## src/rtl/mm_pkg.sv

```systemverilog
// Shared constants and replay-FSM encoding for the 3x3 matrix-multiply slice.
package mm_pkg;
  localparam int DATA_W = 8;
  localparam int N      = 3;
  localparam int FRAME  = 2 * N * N;
  localparam int CNT_W  = $clog2(FRAME);

  typedef enum logic [1:0] {
    ST_IDLE  = 2'd0,
    ST_START = 2'd1,
    ST_FEED  = 2'd2,
    ST_WAIT  = 2'd3
  } feed_state_e;
endpackage

```

## src/rtl/matrix_feeder_if.sv

```systemverilog
// Host operand stream plus core-side start/data/done signals of the matrix feeder.
interface matrix_feeder_if;
  import mm_pkg::*;

  logic [DATA_W-1:0] in_data;
  logic              in_valid;
  logic              in_ready;
  logic              mm_start;
  logic [DATA_W-1:0] mm_data;
  logic              mm_done;
  logic              busy;
  logic [7:0]        frame_cnt;

  modport master (
    output in_data, in_valid, mm_done,
    input  in_ready, mm_start, mm_data, busy, frame_cnt
  );

  modport slave (
    input  in_data, in_valid, mm_done,
    output in_ready, mm_start, mm_data, busy, frame_cnt
  );
endinterface

```

## src/rtl/pingpong_bank.sv

```systemverilog
// Two-bank frame store: one synchronous write port, one asynchronous read port.
module pingpong_bank
  import mm_pkg::*;
(
  input  logic              clk,
  input  logic              we,
  input  logic              wbank,
  input  logic [CNT_W-1:0]  waddr,
  input  logic [DATA_W-1:0] wdata,
  input  logic              rbank,
  input  logic [CNT_W-1:0]  raddr,
  output logic [DATA_W-1:0] rdata
);
  logic [DATA_W-1:0] mem_r [2][FRAME];

  // Contents are qualified by the owner's full flags, so no reset is needed here.
  always_ff @(posedge clk) begin
    if (we) begin
      mem_r[wbank][waddr] <= wdata;
    end
  end

  assign rdata = mem_r[rbank][raddr];
endmodule

```

## src/rtl/matrix_feeder.sv

```systemverilog
// Buffers host operand frames in a ping-pong store and replays each one to the
// matrix core as a start pulse followed by one byte per cycle.
module matrix_feeder
  import mm_pkg::*;
(
  input logic            clk,
  input logic            rst,
  matrix_feeder_if.slave bus
);
  localparam logic [CNT_W-1:0] LAST = CNT_W'(FRAME - 1);

  feed_state_e       state_r;
  feed_state_e       next_state_s;
  logic [1:0]        full_r;
  logic [1:0]        full_next_s;
  logic              wbank_r;
  logic              rbank_r;
  logic [CNT_W-1:0]  wcnt_r;
  logic [CNT_W-1:0]  rcnt_r;
  logic [CNT_W-1:0]  raddr_s;
  logic [DATA_W-1:0] rdata_s;
  logic [DATA_W-1:0] mm_data_r;
  logic              mm_start_r;
  logic              busy_r;
  logic [7:0]        frame_cnt_r;
  logic              wr_en_s;
  logic              wr_last_s;
  logic              free_s;

  assign wr_en_s   = bus.in_valid & ~full_r[wbank_r];
  assign wr_last_s = wr_en_s & (wcnt_r == LAST);
  assign free_s    = (state_r == ST_WAIT) & bus.mm_done;

  // Set and clear can hit different banks in one cycle; both must land.
  assign full_next_s = (full_r | (wr_last_s ? (2'b01 << wbank_r) : 2'b00))
                     & ~(free_s ? (2'b01 << rbank_r) : 2'b00);

  pingpong_bank u_bank (
    .clk   (clk),
    .we    (wr_en_s),
    .wbank (wbank_r),
    .waddr (wcnt_r),
    .wdata (bus.in_data),
    .rbank (rbank_r),
    .raddr (raddr_s),
    .rdata (rdata_s)
  );

  // Read address of the byte to present on the next cycle.
  always_comb begin
    raddr_s = '0;
    if ((state_r == ST_FEED) && (rcnt_r != LAST)) begin
      raddr_s = rcnt_r + CNT_W'(1);
    end else begin
      raddr_s = '0;
    end
  end

  // Replay FSM next-state decode; mm_done only matters in WAIT.
  always_comb begin
    next_state_s = state_r;
    case (state_r)
      ST_IDLE: begin
        if (full_r[rbank_r]) next_state_s = ST_START;
        else                 next_state_s = ST_IDLE;
      end
      ST_START: next_state_s = ST_FEED;
      ST_FEED: begin
        if (rcnt_r == LAST) next_state_s = ST_WAIT;
        else                next_state_s = ST_FEED;
      end
      ST_WAIT: begin
        if (bus.mm_done) next_state_s = ST_IDLE;
        else             next_state_s = ST_WAIT;
      end
      default: next_state_s = ST_IDLE;
    endcase
  end

  // State, counters, flags and the registered core-side outputs.
  always_ff @(posedge clk or posedge rst) begin
    if (rst) begin
      state_r     <= ST_IDLE;
      full_r      <= 2'b00;
      wbank_r     <= 1'b0;
      rbank_r     <= 1'b0;
      wcnt_r      <= '0;
      rcnt_r      <= '0;
      mm_start_r  <= 1'b0;
      mm_data_r   <= '0;
      busy_r      <= 1'b0;
      frame_cnt_r <= 8'd0;
    end else begin
      state_r <= next_state_s;
      full_r  <= full_next_s;
      rcnt_r  <= raddr_s;
      if (wr_en_s) begin
        wcnt_r <= wr_last_s ? '0 : wcnt_r + CNT_W'(1);
      end
      if (wr_last_s) begin
        wbank_r <= ~wbank_r;
      end
      if (free_s) begin
        rbank_r     <= ~rbank_r;
        frame_cnt_r <= frame_cnt_r + 8'd1;
      end
      // Outputs are decoded from next state so they line up with state_r.
      mm_start_r <= (next_state_s == ST_START);
      mm_data_r  <= (next_state_s == ST_FEED) ? rdata_s : '0;
      busy_r     <= (next_state_s != ST_IDLE);
    end
  end

  assign bus.in_ready  = ~full_r[wbank_r];
  assign bus.mm_start  = mm_start_r;
  assign bus.mm_data   = mm_data_r;
  assign bus.busy      = busy_r;
  assign bus.frame_cnt = frame_cnt_r;
endmodule

```

## src/flat_wrapper.sv

```systemverilog
// flat-port wrapper written by rule: the top's interface ports become plain ports
module matrix_feeder_flat import mm_pkg::*;
  (clk, rst, bus_in_data, bus_in_valid, bus_mm_done, bus_in_ready, bus_mm_start, bus_mm_data, bus_busy, bus_frame_cnt);
  matrix_feeder_if bus_i ();
  input logic clk;
  input logic rst;
  input wire logic [$bits(bus_i.in_data)-1:0] bus_in_data;
  input wire logic [$bits(bus_i.in_valid)-1:0] bus_in_valid;
  input wire logic [$bits(bus_i.mm_done)-1:0] bus_mm_done;
  output wire logic [$bits(bus_i.in_ready)-1:0] bus_in_ready;
  output wire logic [$bits(bus_i.mm_start)-1:0] bus_mm_start;
  output wire logic [$bits(bus_i.mm_data)-1:0] bus_mm_data;
  output wire logic [$bits(bus_i.busy)-1:0] bus_busy;
  output wire logic [$bits(bus_i.frame_cnt)-1:0] bus_frame_cnt;
  assign bus_i.in_data = bus_in_data;
  assign bus_i.in_valid = bus_in_valid;
  assign bus_i.mm_done = bus_mm_done;
  assign bus_in_ready = bus_i.in_ready;
  assign bus_mm_start = bus_i.mm_start;
  assign bus_mm_data = bus_i.mm_data;
  assign bus_busy = bus_i.busy;
  assign bus_frame_cnt = bus_i.frame_cnt;
  matrix_feeder u_core (.clk(clk), .rst(rst), .bus(bus_i));
endmodule
```

## config.mk

```make
export PLATFORM = ihp-sg13g2
export DESIGN_NAME = matrix_feeder_flat
export DESIGN_NICKNAME = d
export VERILOG_FILES = /design/src/rtl/mm_pkg.sv /design/src/rtl/matrix_feeder_if.sv /design/src/rtl/pingpong_bank.sv /design/src/rtl/matrix_feeder.sv /design/src/flat_wrapper.sv
export SDC_FILE = /design/constraint.sdc
export NUM_CORES = 1
export LEC_CHECK = 0
export BUFFER_PORTS_ARGS = -buffer_cell sg13g2_buf_2
export CORE_AREA = 35 35 300 303
export DETAILED_ROUTE_END_ITERATION = 8
export DIE_AREA = 0 0 335 338
export GPL_ROUTABILITY_DRIVEN = 0
export SETUP_SLACK_MARGIN = 0.4
export SYNTH_ARGS = -nofsm -noshare
export SYNTH_HDL_FRONTEND = slang
export SYNTH_SLANG_ARGS = --single-unit
```

## constraint.sdc

```tcl
create_clock -name clk -period 1.9 [get_ports clk]
set_input_delay 0.38 -clock clk [delete_from_list [all_inputs] [get_ports clk]]
set_output_delay 0.38 -clock clk [all_outputs]
set_load 0.05 [all_outputs]
```

After elaboration in Yosys (flattened, before gate mapping)
Memory sizes are Yosys's and may differ from the RTL's. Index checks and enable logic that the tools add are counted. W data, S select, Z words.

Register bits after elaboration: 34. Bits in latches: 0. RAM bits: 288. ROM bits: 0. Input port bits: 12. Output and inout bits: 19. Memories kept: 1.

Memory list: u_core.u_bank.mem_r (words 2, bits a word 144, rd ports 1, clocked after memory_dff 0, write ports 1, line pingpong_bank.sv:14) `logic [DATA_W-1:0] mem_r [2][FRAME];`.

Add/subtract/negate cells: 3. $mul: 0. Divide/modulo/power cells: 0. Order comparisons: 5. Equal/unequal tests: 8. Shifts and indexed selects: 2. Mux-type cells: 20. Bitwise logic cells: 11. Reduce and logical (&&, ||, !) cells: 4.

Operators with widths (count): $mux W144 (1); $bmux W8 S5 (1); $demux W8 S5 (1); $mux W8 (4); $ge A6 B6 Y1 const B (2); $not A5 Y6 (2); $add A5 B1 Y5 const B (2); $eq A5 B5 Y1 const B (2); $mux W5 (2); $add A8 B1 Y8 const B (1); $pmux W2 S4 (1); $mux W1 (7); $eq A2 B2 Y1 const B (3); $lt A6 B1 Y1 const B (1); $mux W2 (3); $ne A5 B5 Y1 const B (1); $eq A2 B1 Y1 const B (2); $lt A1 B2 Y1 const B (2); $shl A1 B1 Y2 const A (2); $and A1 B1 Y1 (3); $not A1 Y1 (3); $and A2 B2 Y2 (1); $logic_and A1 B1 Y1 (2); $logic_not A2 Y1 (1); 3 further kinds (3).

Depth between registers and ports, before layout
Gate-level depths: netlist of run 1.

Depth in word-level cells: 8. Mapped depth: 13. Mapped depth without buffers: 8.

By module
A second synthesis of run 1 with hierarchy kept.

Cell total of the unflattened synthesis: 1069. Area, all modules: 27725.4 µm².

Modules (own cells, without submodules): pingpong_bank (times used 1, cells an instance 942, area an instance 25118.2 µm², sequential area each 14108.8 µm²); matrix_feeder (times used 1, cells an instance 127, area an instance 2607.2 µm², sequential area each 1665.6 µm²).

Worst setup path after synthesis of run 1
OpenSTA, ideal clock, no wires.

Kind: flip-flop to flip-flop. Start: reg u_core.wbank_r. End: mem u_core.u_bank.mem_r[1][16] (netlist bit). Arrival: 1.509 ns. Required time: 1.778 ns. Setup slack: 0.269 ns. Stages on the path, launching flop included: 12. Buffers on the path: 4. Clock period less this slack: 1.631 ns. Cell sequence: dfrbpq_1 > buf_16 > and2_1 > a21oi_2 > and2_2 > buf_8 > and2_2 > buf_8 > nand3_1 > nor2_2 > buf_8 > mux2_1.

Longest elaborated chain between the ends: 6.

Ends and longest elaborated chain: from (decl) (line matrix_feeder.sv:16) `logic wbank_r;`; from (signal assigned) (line matrix_feeder.sv:101) `wbank_r <= ~wbank_r;`; $mux W1 (2 in series); $not A1 Y1; net bus_in_ready (line flat_wrapper.sv:10) `output wire logic [$bits(bus_i.in_ready)-1:0] bus_in_ready;`; $and A1 B1 Y1 (line matrix_feeder.sv:30) `assign wr_en_s = bus.in_valid & ~full_r[wbank_r];`; $mux W1 (line pingpong_bank.sv:18) `if (we) begin`; $mux W144 (not written as such) (line pingpong_bank.sv:19) `mem_r[wbank][waddr] <= wdata;`; to (decl) (line pingpong_bank.sv:14).

The timed path passes the listed nets, and every way through them passes these cells. The select of a mux whose other input is x is not followed.

Worst setup path after layout of run 1
Start: reg u_core.state_r[1]. End: reg u_core.mm_data_r[1] (netlist: u_core.bus.mm_data[1]).

Longest elaborated chain between the ends: 8. Elaborated cells on any way between the ends: 13. Classes of those cells: eq/ne (4); mux (6); bitwise (1); reduce/logical (2).

Ends and longest elaborated chain: from (decl) (line matrix_feeder.sv:12) `feed_state_e state_r;`; from (signal assigned) (line matrix_feeder.sv:94) `state_r <= next_state_s;`; $eq A2 B2 Y1 (line matrix_feeder.sv:52, matrix_feeder.sv:62); $logic_and A1 B1 Y1 (line matrix_feeder.sv:52) `if ((state_r == ST_FEED) && (rcnt_r != LAST)) begin`; $mux W5 (line matrix_feeder.sv:52); $not A5 Y6 (not written as such) (line pingpong_bank.sv:23) `assign rdata = mem_r[rbank][raddr];`; $bmux W8 S5 (line pingpong_bank.sv:23); $mux W8 (not written as such) (2 in series) (line pingpong_bank.sv:23); $mux W8 * (line matrix_feeder.sv:109) `mm_data_r <= (next_state_s == ST_FEED) ? rdata_s : '0;`; to (signal assigned) (line matrix_feeder.sv:109); to (decl) (line matrix_feeder.sv:22) `logic [DATA_W-1:0] mm_data_r;`.

Every way passes the cells marked *; elsewhere a longest branch is shown, timed or not. The select of a mux whose other input is x is not followed. A chain may end at the register's enable or synchronous reset.

==> results of run 1 <==
==> cell usage in the layout, fill, tap and decap left out, drive strengths merged <==
cell type | netlist | routed
mux2 | 344 | 344
dfrbpq | 322 | 322
tiehi | 1 | 288
buf | 123 | 261
nor2 | 71 | 71
nand2 | 61 | 61
mux4 | 34 | 34
a22oi | 29 | 29
and2 | 28 | 28
a21oi | 24 | 24
o21ai | 21 | 21
nor4 | 20 | 20
nand3 | 19 | 19
inv | 18 | 18
nand2b | 16 | 16
xnor2 | 11 | 11
nor2b | 8 | 8
nor3 | 7 | 7
nand4 | 5 | 5
a221oi | 5 | 5
and3 | 5 | 5
xor2 | 4 | 4
a21o | 4 | 4
or2 | 2 | 2
or4 | 2 | 2
or3 | 1 | 1
and4 | 1 | 1
nand3b | 1 | 1
==> registers in the layout, indices dropped and copies added, names as in the netlist <==
register and count:
u_core.u_bank.mem_r 288, u_core.bus.frame_cnt 8, u_core.bus.mm_data 8, u_core.rcnt_r 5
u_core.wcnt_r 5, u_core.full_r 2, u_core.state_r 2, u_core.bus.busy 1
u_core.bus.mm_start 1, u_core.rbank_r 1, u_core.wbank_r 1
==> stage by stage <==
stage	setup WS, ps	utilization [%]
after CTS	300	47.2
after floorplan	290	-
after global placement	164	42.9
final	400	47.8
after detailed placement	128	42.9
after global routing	281	47.8
==> worst max-delay path by stage <==
stage                            from                    endpoint  slack, ps
floorplan              u_core.wbank_r  u_core.u_bank.mem_r[1][16]        290
global placement    u_core.state_r[1]       u_core.bus.mm_data[7]        160
detailed placement  u_core.state_r[1]       u_core.bus.mm_data[7]        130
CTS                 u_core.state_r[0]       u_core.bus.mm_data[3]        300
global route        u_core.state_r[1]       u_core.bus.mm_data[1]        280
finish              u_core.state_r[1]       u_core.bus.mm_data[1]        400
==> area by class of cell <==
class	instances	area, um^2	area share (%)
multi-input cells	723	11000	32.7
flip-flops and latches	322	15800	47.1
inverters	18	122	0.362
repair buffers	203	2150	6.41
clock buffers	58	2430	7.26
tie cells	288	2090	6.23
==> power by group <==
part           internal [mW]  switching (mW)
Combinational           3.82            3.22
Clock                   4.07            2.04
Sequential              12.4           0.860
Total                   20.3            6.12
==> per-layer routing <==
layer   vias to the layer above  GRT usage [%]  wire [um]
Metal5                        -              0          3
Metal4                        2          0.217       1440
Metal1                     5033              -          -
Metal2                     4576           14.7      28000
Metal3                      180           10.3      24700
==> logic make-up (layout without fill, tap and decap cells) <==
kind of cell	Yosys count	count (layout)	synth area share, %
buf+inv	141	279	4.89
mux	378	378	27.0
compound gates	83	83	3.08
xor+xnor	15	15	0.781
flops	322	322	56.6
other cells	1	288	0.0260
simple gates	247	247	7.59
==> timing repair <==
item,in CTS,in global routing
endpoints found under the setup margin,202,248
pin swaps,9,22
endpoints found under the hold margin,0,0
resized for setup,52,60
setup buffers,17,19
==> critical path, delay by kind of cell (launching register included) <==
kind,cells,cell delay (ps)
and+or+nand+nor,4,550
AOI/OAI and AO/OA,2,240
muxes,1,230
DFF,1,190
buffers and inverters,2,150
==> impl_summary.md, run 1 <==
Status
The run finished with clean final reports.

Setup path
For this run, the slowest stage of the critical path takes 230 ps. For this design, the slowest cell found on the critical path is mux4_1. The endpoint identified for the worst register-to-register timing path is u_core.bus.mm_data[1]. The worst register-to-register path has a depth of 9. Traced cell by cell, the critical path runs through nor2b_2 > nand2b_2 > inv_8 > buf_16 > mux4_1 > a221oi_1 > nand3_1 > nor4_2 > o21ai_1. At the worst endpoint, the required time is 2090 ps. The worst setup path is of the flop to flop kind. The startpoint type of the worst setup path is a flop. The reg2reg setup slack is about 400 ps. Along the worst path, the maximum fanout reaches 7. The source of the worst register-to-register timing path is u_core.state_r[1].

The endpoint kind of the worst setup timing path is a flop. The critical path arrival is 1690 ps.

STA
The routed design could run at a clock period as short as 1500 ps. The pin slew with the least headroom to its limit is 340 ps. The upper clock frequency limit is 0.667 GHz. The count of final max-slew check failures is 0. The final worst-path cycle share is between 70% and 80%. The count of final setup violators is 0. After routing, the total negative slack on setup checks comes to 0 ps.

Setup repair after global routing could not meet its margin everywhere. The number of max-fanout violations in the final report is 0. The worst pin sits at a relative slew slack of 86.4%. The worst hold slack across all endpoints is ~280 ps. The number of endpoints with negative hold slack in the final report is 0. The worst clock skew on the final layout is 8.17 ps.

Clocking
The maximum count of clock buffers along a single path is 3. The CTS H-tree depth is 3. The number of clock sinks is 322.

The clock slew at the register clock pins of the worst setup and hold paths is 30 ps. Clock tree synthesis inserted a total of 50 buffers. After clock tree synthesis, the flow added hold-fix buffers numbering 0.

The clock tree from TritonCTS is done. The clock reaches the later pin of the worst-skew pair after 320 ps. CTS placed an instance of buf_8 at the clock tree root.

Yosys
After synthesis, the cell types taking the most area are dfrbpq_1 57%, mux2_1 22%, mux4_1 4.6%. In the synthesized netlist, the number of instances is 1187. The synthesized netlist contains 38 unique library cells. The fraction of the yosys area taken by sequential cells is 56.6%.

For this run, the number of Yosys warnings is 1. In the synthesized netlist the dominant register cell turns out to be dfrbpq_1. Ranked by instance count, the synthesized netlist is headed by 344 x mux2_1, 322 x dfrbpq_1, 67 x nor2_1. The mean cell area of the mapped netlist is 23.5 um^2. The most common cell in the netlist is mux2_1. The synthesized area is between 20000 and 30000 um^2. The fraction of synthesized cell area taken by the top area cell type is 56.6%. The register bit total from synthesis is roughly 320. The biggest area consumer among synthesized cells is dfrbpq_1.

Route
The pre-antenna-repair detailed-routing pass consisted of 4 iterations. The number of remaining DRC errors is 0. The detailed router finished its first iteration with 419 violations.

In the routed layout, each cell is associated on average with a via count of 6.07. The final wirelength is approximately 54 mm. The average detailed-routed wire length per instance is between 30 and 40 um.

The routed via count is slightly below 10000. The count of nets left with antenna violations once routing finished came out at 0.

Finish
For this run, the number of standard cells in the final layout without fillers is 1612. Once layout is done, the placed cells without fillers occupy ~34000 um^2. The filler cells instantiated in the layout total between 3000 and 4000. The area overhead of the layout relative to synthesis is 20.3%. The count of nets after finishing is 1618. Of the cells placed in the final design, the portion with a size suffix greater than 1 is 14.6%.

The antenna cell count is 0.

Job
The tool flagged a number of max-cap violations equal to 0.

Power
The leakage power total is 2520 nW. Overall power consumption after layout is estimated at about 26 mW. The worst ir drop on vdd is 15000 uV.

Dividing total power by cell area gives a power density of 789 nW/um^2.

Placement
The total half-perimeter wirelength after legalization and detailed placement is 40.5 mm. Input and output buffers added on the ports amount to 30. In this run, placement finished with an instance count of 1518. The area of placed instances is 30100 um^2.

Floorplan
In this run the core area contains 70 standard-cell rows. 31 I/O pins were placed. The area of the core region is 70100 um^2.

The initial cell density of the core is 39.8%. For this floorplan the total number of well-tap instances is 0. The die is 338 um tall. The die is 335 um wide. The die covers roughly 110000 um^2.

Global routing
The total global routing track utilization is 6.18%. The pin count of the biggest net entering global routing is 9. The first global-routing pass estimated around 81 mm of wire. The number of antenna violations at the first check in global routing was 0.

The via count of the first global-routing pass was 10500. For this run the aggregate overflow at the end of global routing stands at 0.

Worst hold path
In this run the worst hold path is classified as flop to flop. Along the worst hold path, the cell count comes to 1. The origin of the worst min-delay path is u_core.bus.frame_cnt[7]. The worst hold path terminates at u_core.bus.frame_cnt[7].
No activity file was read; power rests on OpenSTA's default activity.
==> inputs of run 2 (changes only) <==
- clock period: 1.9 -> 1.4 ns (I/O delays scaled with it)
==> run 2 against run 1 <==
  * The run now ends with setup timing unresolved
  * Final cell count is 3.8% higher
  * Global-route usage up 0.087 points
  * Total power is 40% higher
  * Fmax fell by 2.9%
  * Die area stayed put
  * Via count rose by 1.3%
  * Core utilization is 2.1 points higher
  * First-iteration DRC count increased by 20%
  * Wire length rose by 1.3%
  * Clock-buffer cell count did not move
  * Sequential share of layout area is 2.0 points lower
==> impl_summary.md, run 2 (synthesis results as in run 1) <==
Clocking
The clock slew at the register clock pins of the worst setup and hold paths is 30 ps (about the same). The number of clock sinks was 322 (unchanged). The maximum count of clock buffers along a single path came to 3 (unchanged). The CTS H-tree depth is 3 (unchanged). The total CTS buffers is 50 (unchanged).

The clock insertion delay at the later pin of the skew report was 330 ps (about the same). The cell chosen for the clock root is buf_8. TritonCTS built the clock tree.

Setup path
On the critical path the largest part of the delay comes from simple AND/OR/NAND/NOR gates. The largest fanout on the critical path was 5 (-2). The largest individual stage delay along the critical path comes from the cell nor4_2. The data required time at the worst endpoint is 1600 ps (-490 ps). The critical path is of the flop to flop type. The delay of the slowest cell on the worst path is 230 ps (about the same). Walking the worst path, the cells encountered are nor2b_2 > nand2b_2 > inv_4 > buf_1 > mux2_1 > a22oi_1 > a221oi_1 > nor4_2 > o21ai_1.

The count of buffering cells on the critical path with inverters included is 2 (unchanged). The startpoint type of the worst setup path is a flop. STA classifies the critical path endpoint as a flop. The critical path arrival was 1750 ps (+60 ps).

STA
The final worst-path cycle share is 110% (+31 points). The setup total negative slack is -644 ps (-644 ps). The minimum clock period is 1550 ps (+45.4 ps). The upper clock frequency limit is 0.647 GHz (-2.9%). The headroom to the max-slew limit came to 89.6% (+3.1 points). The number of endpoints with negative hold slack in the final report is 0 (unchanged). The count of final max-slew check failures was 0 (unchanged). Setup repair after global routing could not meet its margin everywhere. The worst clock skew on the final layout was 12.6 ps (+4.47 ps). The final worst slack is -145 ps (-545 ps). The pin slew with the least headroom to its limit came to 262 ps (-78.2 ps). The number of max-fanout violations in the final report came to 0 (unchanged). The count of final setup violators is 8 (+8).

Floorplan
The inserted tap cell count was 0 (unchanged). The initial cell density of the core was 39.8% (unchanged). The area enclosed by the die boundary was 113000 um^2 (unchanged). The y dimension of the die is 338 um (unchanged).

The area of the core region was 70100 um^2 (unchanged). The standard-cell row count is 70 (unchanged). The number of primary I/O pins is 31 (unchanged). The die extent in x came to 335 um (unchanged).

Job
The max capacitance violation total is 0 (unchanged).

Placement
The area of placed instances is 31500 um^2 (+4.7%). The number of buffers added on ports is 30 (unchanged). The total half-perimeter wirelength after legalization and detailed placement is 41.4 mm (+2.2%).

Route
The final wirelength is 54.9 mm (+1.3%). The average detailed-routed wire length per instance was 32.8 um (-2.4%). The iteration count of the initial detailed-routing pass is 4 (unchanged). The number of remaining DRC errors is 0 (unchanged). The number of vias per cell is 5.93 (-2.4%). The number of design-rule violations left by the first detailed-router iteration is 501 (+20%). The number of routed nets with antenna violations came to 0 (unchanged). The routed via count came to 9919 (+1.3%).

Finish
Ranked by flip-flop count, first place goes to u_core.u_bank.mem_r. The antenna cell count is 0 (unchanged). The top cell types in the final layout, fill and taps aside, are 344 x mux2_1, 311 x dfrbpq_1, 288 x tiehi. The library cell used most frequently in the layout, excluding fill and tap cells, is mux2_1. The number of inserted filler cells in the final layout is 3747 (-2.6%).

The number of flip-flops under the largest register name is 288 (unchanged). The count of nets after finishing is 1679 (+3.8%). The area overhead of the layout relative to synthesis is 25.6%. The share of the core filled with cells in the final layout is 49.9% (+2.1 points). The final design area excluding fillers is 35000 um^2 (+4.4%).

The layout cell share with drive strength beyond 1 is 18.0% (+3.4 points).

Power
The power share of the sequential group is 48.9% (-1.4 points). The cell-internal power is 28.4 mW (+40%). The power share of the combinational group came to 28.7% (+2.1 points). The power density normalized to cell area was 1060 nW/um^2 (+34%).

The switching power total is 8.60 mW (+40%). The leakage power total is 2460 nW (-2.1%). The switching power share of the total is 23.3% (+0.12 points).

The power share of the clock group is 22.5% (-0.6 points). The worst ir drop on vdd is 28500 uV (+90%).

Worst hold path
The worst hold path belongs to the class primary input to flop.

Global routing
The via count of the first global-routing pass is 10800 (+2.3%). The global-route congestion overflow total is 0 (unchanged). The number of antenna violations at the first check in global routing was 0 (unchanged). The global-route wire length before repair is 81.6 mm (+1.3%). The total global routing track utilization came to 6.26% (+0.087 points).

The pin count of the biggest net entering global routing is 9 (unchanged).

Status
The flow ran to the end, but the final reports show violations. The final reports fail on setup timing.
run 2: cell types whose count changed in the layout (fill, tap and decap cells not counted), sizes merged:
| cell | change |
|---|---|
| buf | +61 |
run 2: layout make-up:
type	count	area, um^2	area share [%]
sequential	322	15800	45.1
multi-input combinational	723	11000	31.6
timing repair buffer	264	3530	10.1
clock buffer	58	2430	6.95
tie	288	2090	5.97
inverter	18	112	0.321
run 2: final timing paths:
path | cells past startpoint | slack (ps) | from | to
max reg2reg | 9 | -150 | u_core.state_r[1] | u_core.bus.mm_data[1]
min | 2 | 200 | bus_in_data[5] | u_core.u_bank.mem_r[1][13]
min in group asynchronous | 2 | 220 | rst | u_core.bus.frame_cnt[6]
max | 9 | -150 | u_core.state_r[1] | u_core.bus.mm_data[1]
min reg2reg | 1 | 280 | u_core.bus.frame_cnt[7] | u_core.bus.frame_cnt[7]
max in group asynchronous | 3 | 840 | rst | u_core.bus.frame_cnt[0]
run 2: routing by layer:
metal | track usage [%] | vias to the layer above | wire, um
Metal1 | - | 5160 | -
Metal2 | 15.4 | 4595 | 29500
Metal3 | 10.0 | 161 | 24000
Metal4 | 0.120 | 3 | 1360
Metal5 | 0 | - | 36
run 2: per-stage QoR:
stage / hold slack (ps) / setup slack, ps / power (mW) / std cells
detailed placement: 271 / -272 / 27.8 / 1593
global route: 168 / -221 / 38.3 / 1673
CTS: 167 / -128 / 36.7 / 1669
global placement: 267 / -253 / 27.6 / 1593
floorplan: 290 / -210 / 24.8 / 1474
finish: 202 / -145 / 37.0 / 1673
run 2: power by group through the flow:
stage / logic [mW] / clock network, mW / registers [mW]
finish: 10.6 / 8.31 / 18.1
global route: 11.3 / 8.67 / 18.3
CTS: 10.3 / 8.36 / 18.1
detailed placement: 9.65 / 0 / 18.1
global placement: 9.54 / 0 / 18.1
floorplan: 6.95 / 0 / 17.8
run 2: repair_timing:
| item | in CTS | in global routing |
|---|---|---|
| setup endpoints to repair | 324 | 330 |
| gates resized for setup | 101 | 43 |
| setup buffers | 18 | 4 |
| hold buffers | 0 | 0 |
| pin swaps | 39 | 19 |
